$ cat src/rtl/i2c_bus_pkg.sv
`default_nettype none
// ----------------------------------------------------------------------------
// i2c_bus_pkg : shared bus-state type and default sizing for i2c_bus_resolver
// Revision    : 1.0
// ----------------------------------------------------------------------------
package i2c_bus_pkg;

  typedef enum logic [0:0] {
    IDLE = 1'b0,
    BUSY = 1'b1
  } bus_state_e;

  localparam int DEF_NUM_DEV     = 2;
  localparam int DEF_FILT_LEN    = 3;
  localparam int DEF_TIMEOUT_CYC = 1000;

  // Open-drain: only an enabled driver presenting 0 actually pulls the wire.
  function automatic logic pulls_low(input logic oen, input logic o);
    return oen & ~o;
  endfunction

endpackage
`default_nettype wire

$ cat src/rtl/i2c_line_filter.sv
`default_nettype none
// ----------------------------------------------------------------------------
// i2c_line_filter : 2-flop synchroniser plus stability counter for one line
// Revision        : 1.0
// ----------------------------------------------------------------------------
module i2c_line_filter
  import i2c_bus_pkg::*;
#(
  parameter int FILT_LEN = DEF_FILT_LEN
) (
  input  logic pclk,
  input  logic areset,
  input  logic line,
  output logic filt
);

  localparam int            CW     = (FILT_LEN > 1) ? $clog2(FILT_LEN) : 1;
  localparam logic [CW-1:0] C_LAST = CW'(FILT_LEN - 1);

  logic          r_sync1;
  logic          r_sync2;
  logic [CW-1:0] r_cnt;

  // A sample equal to the current output restarts the run, so only an
  // unbroken run of FILT_LEN opposite samples moves the output.
  always_ff @(posedge pclk) begin
    if (areset) begin
      r_sync1 <= 1'b1;
      r_sync2 <= 1'b1;
      r_cnt   <= '0;
      filt    <= 1'b1;
    end else begin
      r_sync1 <= line;
      r_sync2 <= r_sync1;
      if (r_sync2 == filt) begin
        r_cnt <= '0;
      end else if (r_cnt == C_LAST) begin
        filt  <= r_sync2;
        r_cnt <= '0;
      end else begin
        r_cnt <= r_cnt + 1'b1;
      end
    end
  end

endmodule
`default_nettype wire

$ cat src/rtl/i2c_bus_resolver.sv
`default_nettype none
// ----------------------------------------------------------------------------
// i2c_bus_resolver : wired-AND I2C bus with filtering, bus-state tracking,
//                    arbitration-loss, clock-stretch and timeout detection
// Revision         : 1.0
// ----------------------------------------------------------------------------
module i2c_bus_resolver
  import i2c_bus_pkg::*;
#(
  parameter int NUM_DEV     = DEF_NUM_DEV,
  parameter int FILT_LEN    = DEF_FILT_LEN,
  parameter int TIMEOUT_CYC = DEF_TIMEOUT_CYC
) (
  input  logic               pclk,
  input  logic               areset,
  input  logic [NUM_DEV-1:0] scl_o,
  input  logic [NUM_DEV-1:0] scl_oen,
  input  logic [NUM_DEV-1:0] sda_o,
  input  logic [NUM_DEV-1:0] sda_oen,
  input  logic [NUM_DEV-1:0] arb_en,
  output logic               scl,
  output logic               sda,
  output logic               scl_i,
  output logic               sda_i,
  output logic               bus_busy,
  output logic               start_det,
  output logic               repstart_det,
  output logic               stop_det,
  output logic [NUM_DEV-1:0] arb_lost,
  output logic               stretch_active,
  output logic               bus_timeout
);

  localparam int            TW        = $clog2(TIMEOUT_CYC + 1);
  localparam logic [TW-1:0] C_TO_LAST = TW'(TIMEOUT_CYC - 1);
  localparam logic [TW-1:0] C_TO_MAX  = TW'(TIMEOUT_CYC);
  localparam int            SETTLE    = FILT_LEN + 3;
  localparam int            SW        = $clog2(SETTLE + 1);
  localparam logic [SW-1:0] C_SETTLE  = SW'(SETTLE);

  logic [NUM_DEV-1:0] w_scl_pull;
  logic [NUM_DEV-1:0] w_sda_pull;

  generate
    for (genvar d = 0; d < NUM_DEV; d++) begin : g_dev
      assign w_scl_pull[d] = pulls_low(scl_oen[d], scl_o[d]);
      assign w_sda_pull[d] = pulls_low(sda_oen[d], sda_o[d]);
    end
  endgenerate

  assign scl = ~|w_scl_pull;
  assign sda = ~|w_sda_pull;

  i2c_line_filter #(.FILT_LEN(FILT_LEN)) u_scl_filt (
    .pclk   (pclk),
    .areset (areset),
    .line   (scl),
    .filt   (scl_i)
  );

  i2c_line_filter #(.FILT_LEN(FILT_LEN)) u_sda_filt (
    .pclk   (pclk),
    .areset (areset),
    .line   (sda),
    .filt   (sda_i)
  );

  bus_state_e    r_state;
  logic          r_scl_prev;
  logic          r_sda_prev;
  logic [TW-1:0] r_to_cnt;
  logic [SW-1:0] r_settle;

  logic w_events_en;
  logic w_scl_high;
  logic w_start;
  logic w_stop;
  logic w_scl_rise;
  logic w_counting;
  logic w_timeout;

  // Lines held low through reset reach the filters' outputs as ordinary
  // edges; those first 2+FILT_LEN cycles are settling, not bus conditions.
  assign w_events_en = (r_settle == C_SETTLE);
  // SCL must be high both before and after, so a simultaneous SCL/SDA
  // change never reads as START or STOP.
  assign w_scl_high  = r_scl_prev & scl_i;
  assign w_start     = w_events_en & w_scl_high &  r_sda_prev & ~sda_i;
  assign w_stop      = w_events_en & w_scl_high & ~r_sda_prev &  sda_i;
  assign w_scl_rise  = ~r_scl_prev & scl_i;
  assign w_counting  = (r_state == BUSY) & ~scl_i;
  assign w_timeout   = w_counting & ~w_start & (r_to_cnt == C_TO_LAST);

  always_ff @(posedge pclk) begin
    if (areset) begin
      r_state        <= IDLE;
      r_scl_prev     <= 1'b1;
      r_sda_prev     <= 1'b1;
      r_to_cnt       <= '0;
      r_settle       <= '0;
      bus_busy       <= 1'b0;
      start_det      <= 1'b0;
      repstart_det   <= 1'b0;
      stop_det       <= 1'b0;
      arb_lost       <= '0;
      stretch_active <= 1'b0;
      bus_timeout    <= 1'b0;
    end else begin
      r_scl_prev   <= scl_i;
      r_sda_prev   <= sda_i;
      if (r_settle != C_SETTLE) begin
        r_settle <= r_settle + 1'b1;
      end

      start_det      <= w_start;
      stop_det       <= w_stop;
      repstart_det   <= w_start & (r_state == BUSY);
      bus_timeout    <= w_timeout;
      stretch_active <= ~scl_i & |(arb_en & ~w_scl_pull);

      case (r_state)
        IDLE: begin
          if (w_start) begin
            r_state  <= BUSY;
            bus_busy <= 1'b1;
          end
        end
        BUSY: begin
          if (!w_start && (w_stop || w_timeout)) begin
            r_state  <= IDLE;
            bus_busy <= 1'b0;
          end
        end
        default: begin
          r_state  <= IDLE;
          bus_busy <= 1'b0;
        end
      endcase

      if (!w_counting || w_start || w_timeout) begin
        r_to_cnt <= '0;
      end else if (r_to_cnt != C_TO_MAX) begin
        r_to_cnt <= r_to_cnt + 1'b1;
      end

      // A master that released SDA but sees it low on the SCL rise has lost.
      if (w_stop || w_timeout) begin
        arb_lost <= '0;
      end else if (w_scl_rise) begin
        arb_lost <= arb_lost | (arb_en & ~w_sda_pull & {NUM_DEV{~sda_i}});
      end
    end
  end

endmodule
`default_nettype wire

$ cat config.mk
export PLATFORM = ihp-sg13g2
export DESIGN_NAME = i2c_bus_resolver
export DESIGN_NICKNAME = d
export VERILOG_FILES = /design/src/rtl/i2c_bus_pkg.sv /design/src/rtl/i2c_line_filter.sv /design/src/rtl/i2c_bus_resolver.sv
export SDC_FILE = /design/constraint.sdc
export NUM_CORES = 1
export LEC_CHECK = 0
export ABC_AREA = 1
export ABC_CLOCK_PERIOD_IN_PS = 2750
export BUFFER_PORTS_ARGS = -buffer_cell sg13g2_buf_2
export CAP_MARGIN = 5
export CORE_UTILIZATION = 45
export DETAILED_ROUTE_END_ITERATION = 8
export PLACE_DENSITY = 0.7
export SYNTH_ARGS = -nofsm -noshare
export SYNTH_HDL_FRONTEND = slang
export SYNTH_SLANG_ARGS = --single-unit
$ cat constraint.sdc
create_clock -name pclk -period 2.75 [get_ports pclk]
set_input_delay 0.275 -clock pclk [delete_from_list [all_inputs] [get_ports pclk]]
set_output_delay 0.275 -clock pclk [all_outputs]
set_load 0.02 [all_outputs]
==> results of run 1 <==
## per-layer routing
layer   global-route usage  part of all wire
Metal2               0.133              0.59
Metal3              0.0711              0.40
Metal4                   0             0.012
Metal5                   0                 0
## cells in the final DEF, fill, tap and decap left out, types with 2 or more instances in the layout
cell,n
nor2_1,21
dfrbpq_1,34
nor3_1,8
inv_1,30
nand3_1,6
buf_4,9
and3_1,2
nand4_1,4
nor4_1,2
nand2_1,23
nand2b_1,10
o21ai_1,6
tiehi,34
a21oi_1,10
xor2_1,2
and2_1,2
buf_2,23
## path summary, 6_finish.rpt
kind | from | end | slack (ns) | depth (start not counted)
worst max-delay path | r_to_cnt[1] | r_to_cnt[9] | 1.62 | 6
worst min-delay path | areset | stop_det | 0.21 | 2
worst max register to register | r_to_cnt[1] | r_to_cnt[9] | 1.62 | 6
worst min register to register | u_scl_filt.r_cnt[0] | u_scl_filt.r_cnt[0] | 0.25 | 1
## per-stage QoR
step | area, um2 | std cells | util | hold WS (ns) | setup slack (ns)
2_1_floorplan | 2930 | 194 | - | 0.231 | 1.84
3_3_place_gp | 3140 | 217 | 0.541 | 0.246 | 1.65
3_5_place_dp | 3140 | 217 | 0.541 | 0.245 | 1.61
4_1_cts | 3300 | 232 | 0.569 | 0.202 | 1.62
5_1_grt | 3300 | 232 | 0.569 | 0.194 | 1.51
6_report | 3300 | 232 | 0.569 | 0.206 | 1.62
## critical path, delay by kind of cell, from the launching register on
family	cells	cell delay, ns
DFF	1	0.21
and+or+nand+nor	6	0.81
## cells by family after synthesis
family | Yosys count | share of synthesized area
AND/OR/NAND/NOR | 82 | 0.259
flip-flops | 34 | 0.619
buffers and inverters | 25 | 0.0512
AO/OA/AOI/OAI | 17 | 0.0579
XOR/XNOR | 2 | 0.0108
other | 1 | 0.00270
## cell type report
cell class	instances	area, um2	area share
Inverter	24	131	0.0395
Tie cell	34	247	0.0747
Clock inverter	6	32.7	0.00988
Clock buffer	9	131	0.0395
Timing Repair Buffer	24	216	0.0653
Sequential cell	34	1670	0.504
Multi-Input combinational cell	101	882	0.267
## sequential cells by signal (all words and copies together), names as in the netlist, 2 cells and up
name,flops
u_sda_filt.r_cnt,2
r_settle,3
u_scl_filt.r_cnt,2
r_to_cnt,10
arb_lost,2
## power by group through the flow
stage | logic (mW) | registers (mW) | clock network (mW)
finish | 0.0270 | 0.664 | 0.245
global route | 0.0310 | 0.664 | 0.274
CTS | 0.0266 | 0.664 | 0.252
detailed placement | 0.0265 | 0.672 | 0
global placement | 0.0262 | 0.672 | 0
floorplan | 0.0166 | 0.671 | 0
==> out/results.ini, run 1 <==
[pwr]
power_density_nw_per_um2 = 283
total_power_mw = 0.936
swShare = 0.147
p_leak_nw = 166
combPwrFrac = 0.029
irDropWorstVdd_uv = 3910
power_switching_mw = 0.138
p_seq_frac = 0.709
clock_power_share = 0.262
internal_power_mw = 0.799

[die]
start_util = 0.464
core_area_um2 = 5810
placement_rows = 20
nWellTaps = 0
ios = 24
chipHeight_um = 112
die_x_um = 112
floorplan.die_area_um2 = 12600

[sta]
setup_violations = 0
max_freq_mhz = 883
hold_violations = 0
period_needed_ns = 1.13
rsz0062_at_grt = false
worst_pin_slew_ns = 0.252
finClkSkew_ns = 0.00439
timing.final.crit_share = 0.412
drv_fanout = 0
slew_headroom = 0.899
tns_ns = 0
drv_slew = 0

[worst_setup_path]
cp_cell_sequence = nand3_1 > nor3_2 > nand3_1 > nand2_1 > nand2_1 > nor2b_2
cpPeakStageDelay_ns = 0.24
cp-end-kind = register
crit_fanout = 6
cp.required_ns = 2.86
cpMaxStageDelayCell = nand3_1
crit_arrival_ns = 1.24
critPathKind = register to register
worstSetupStartpointType = register

[final_layout]
fin_nets = 240
fill_cells = 328
antenna_cells = 0
area_delta_synth_final_pct = 22.7
drive_gt1_frac = 0.147

[logic_synthesis]
synth_area_per_cell_um2 = 16.7
netlist.area_leader.share = 0.619
synth_common_cells = 34 x dfrbpq_1, 24 x inv_1, 23 x nand2_1
ys.flop_type = dfrbpq_1
synth_cells = 161
ys_warn_count = 1
yosysTopAreaCell = dfrbpq_1
ys_types = 21
ys_seq_elements = 34
synth.area.top_cells = dfrbpq_1 62%, nand2_1 6.2%, nor2_1 5.7%, inv_1 4.9%, a21oi_1 3.4%
yosysSeqAreaShare = 0.619
synth_area_um2 = 2690
synth.most_common_cell = dfrbpq_1

[hold_path]
hold_class = primary input to register

[global_route]
grt_overflow = 0
grt_max_degree = 9
antenna_found_initial = 0
first_global_vias = 1128
grt_pass1_wl_um = 6440
grt_usage = 0.0490

[routing]
drc = 0
wl_per_cell_um = 16.8
route.metal3.wl_um = 1560
drt-vias-per-instance = 4.78
drt-total-wl_um = 3910
via_count = 1109
wl_metal4_um = 47
metal2_length_um = 2300
ant_nets = 0
first_pass_iters = 4
drtIter0Drc = 53

[clock_network]
cts_tree = done
path_clk_slew_ns = 0.04
postCtsSetupBuffers = 0
ctsHoldBuffers = 0
cts-root-buf = buf_4
cts_made_buffers = 9
cts_resized = 0
ctsHtreeMaxLevel = 3
worstSkewPairLatency_ns = 0.22
clock-sinks = 34
cts_buffer_depth = 2

[placed_design]
dp_hpwl_um = 3030
portBuffers = 23
routabilityCongestion = 0.448

[run]
drv_cap = 0

[status]
status = finished, final reports clean

Power figures use the tool's default switching activity.
==> run 2: changes to the inputs <==
ABC_CLOCK_PERIOD_IN_PS = 1100   (was 2750)
clock period = 1.1 ns   (was 2.75 ns; I/O delays follow)
==> run 2 against run 1 <==
Die area is the same. Via count stayed put. Global-route usage shrank 0.24 points. Sequential share of layout area decreased by 1.0 points. Combinational power rose to 2.5 times the previous value. Largest power group unchanged. Flip-flop and latch count stayed put. Largest cell class unchanged. Count of clock-buffer cells in the layout unchanged. Clock power rose by 150%. Register-to-register slack worse by 1.6 ns. Final area up 2.0%.
==> out/results.ini, run 2 (synthesis gave the netlist of run 1 again) <==
[status]
status = finished, final reports clean  ; unchanged

[sta]
drv_fanout = 0  ; unchanged
hold_violations = 0  ; unchanged
setup_violations = 0  ; unchanged
period_needed_ns = 1.03  ; was 1.13 ns
timing.final.crit_share = 0.941  ; was 0.412
drv_slew = 0  ; unchanged
tns_ns = 0  ; unchanged
slew_headroom = 0.887  ; was 0.899
max_freq_mhz = 966  ; was 883 MHz
rsz0062_at_grt = true  ; was false
worst_pin_slew_ns = 0.284  ; was 0.252 ns
finClkSkew_ns = 0.00431  ; was 0.00439 ns

[clock_network]
cts-root-buf = buf_4  ; unchanged
cts_made_buffers = 9  ; unchanged
path_clk_slew_ns = 0.04  ; about the same
cts_buffer_depth = 2  ; unchanged
ctsHtreeMaxLevel = 3  ; unchanged
worstSkewPairLatency_ns = 0.22  ; about the same
clock-sinks = 34  ; unchanged
cts_tree = done  ; unchanged

[worst_setup_path]
cp.required_ns = 1.21  ; was 2.86 ns
worstSetupStartpointType = register  ; unchanged
crit_arrival_ns = 1.14  ; was 1.24 ns
cp-end-kind = register  ; unchanged
critPathKind = register to register  ; unchanged
crit_fanout = 5  ; was 6

[placed_design]
routabilityCongestion = 0.448  ; about the same
place_inst = 219  ; was 217
dp_hpwl_um = 2900  ; was 3030 um
portBuffers = 23  ; unchanged

[final_layout]
instances_no_fill = 240  ; was 232
final_cell_mix = 34 x dfrbpq_1, 34 x tiehi, 30 x inv_1, 24 x buf_2, 23 x nand2_1  ; was 34 x dfrbpq_1, 34 x tiehi, 30 x inv_1, 23 x nand2_1, 23 x buf_2
fin_nets = 248  ; was 240
seqCellArea_um2 = 1670  ; unchanged
area_delta_synth_final_pct = 25.2  ; was 22.7%
multiInputGateArea_um2 = 889  ; was 882 um2
largest_register = r_to_cnt  ; unchanged
fill_cells = 335  ; was 328
drive_gt1_frac = 0.150  ; was 0.147
reg.largest.list = r_to_cnt (10), r_settle (3)  ; unchanged
antenna_cells = 0  ; unchanged
largest_reg_flops = 10  ; unchanged

[run]
drv_cap = 0  ; unchanged

[routing]
via_count = 1109  ; unchanged
drtIter0Drc = 56  ; was 53
drc = 0  ; unchanged
first_pass_iters = 4  ; unchanged
drt-total-wl_um = 3810  ; was 3910 um
drt-vias-per-instance = 4.62  ; was 4.78
ant_nets = 0  ; unchanged
wl_per_cell_um = 15.9  ; was 16.8 um

[die]
floorplan.die_area_um2 = 12600  ; unchanged
start_util = 0.464  ; unchanged
nWellTaps = 0  ; unchanged
die_x_um = 112  ; unchanged
ios = 24  ; unchanged
placement_rows = 20  ; unchanged
core_area_um2 = 5810  ; unchanged
chipHeight_um = 112  ; unchanged

[pwr]
internal_power_mw = 2.00  ; was 0.799 mW
irDropWorstVdd_uv = 5420  ; was 3910 uV
combPwrFrac = 0.029  ; about the same
swShare = 0.145  ; was 0.147
p_leak_nw = 163  ; was 166 nW
power_switching_mw = 0.340  ; was 0.138 mW
total_power_mw = 2.34  ; was 0.936 mW
p_seq_frac = 0.711  ; was 0.709
power_density_nw_per_um2 = 693  ; was 283 nW/um2
clock_power_share = 0.260  ; was 0.262

[global_route]
first_global_vias = 1104  ; was 1128
antenna_found_initial = 0  ; unchanged
grt_overflow = 0  ; unchanged
grt_usage = 0.0466  ; was 0.0490
grt_pass1_wl_um = 6030  ; was 6440 um
grt_max_degree = 9  ; unchanged

[hold_path]
hold_class = primary input to register  ; unchanged

-- run 2: cell count changes in the layout (fill, tap and decap cells not counted) --
cell    change
buf_1       +7
buf_2       +1
nor3_1      -1
nor3_2      +1
-- run 2: worst max-delay path: stages (launching register included) --
cell and delay, ns:
dfrbpq_1 0.21, nand3_1 0.18, buf_1 0.13, nor2_1 0.10
a21oi_1 0.10, buf_1 0.12, nor2b_2 0.09
-- run 2: per-layer routing --
| layer | part of all wire | wire [um] | GRT usage | up-vias |
|---|---|---|---|---|
| Metal1 | - | - | - | 663 |
| Metal2 | 0.55 | 2080 | 0.123 | 432 |
| Metal3 | 0.42 | 1610 | 0.0699 | 14 |
| Metal4 | 0.032 | 120 | 0 | 0 |
| Metal5 | 0 | 0 | 0 | - |
-- run 2: cell type report --
class                   count  area share
repair buffers             32      0.0818
clock inverters             6     0.00969
flip-flops and latches     34       0.494
clock buffers               9      0.0388
inverters                  24      0.0388
tie cells                  34      0.0732
multi-input cells         101       0.264
-- run 2: final timing paths --
| path | cells after the start | endpoint | startpoint | slack [ns] |
|---|---|---|---|---|
| max | 6 | r_to_cnt[9] | r_to_cnt[0] | 0.07 |
| min | 2 | stop_det | areset | 0.05 |
| max reg2reg | 6 | r_to_cnt[9] | r_to_cnt[0] | 0.07 |
| min reg2reg | 1 | u_sda_filt.r_cnt[0] | u_sda_filt.r_cnt[0] | 0.25 |
-- run 2: timing repair --
item                       4_1_cts  5_1_grt
hold buffers                     0        0
resized for setup                0        1
setup endpoints to repair        0        2
setup buffers                    0        6
-- run 2: power by group through the flow --
stage | clock [mW] | sequential, mW | combinational [mW]
after detailed placement | 0 | 1.68 | 0.0673
after global routing | 0.680 | 1.66 | 0.0783
final | 0.608 | 1.66 | 0.0683
after global placement | 0 | 1.68 | 0.0664
after CTS | 0.629 | 1.66 | 0.0676
after floorplan | 0 | 1.68 | 0.0414
-- run 2: per-stage QoR --
stage | instance area (um2) | hold WS (ns) | util | setup WS (ns)
floorplan | 2930 | 0.166 | - | 0.191
global placement | 3160 | 0.243 | 0.544 | 0.103
detailed placement | 3160 | 0.244 | 0.544 | 0.0557
CTS | 3320 | 0.0405 | 0.572 | 0.0373
global route | 3370 | 0.0384 | 0.581 | -0.0232
finish | 3370 | 0.0490 | 0.581 | 0.0652
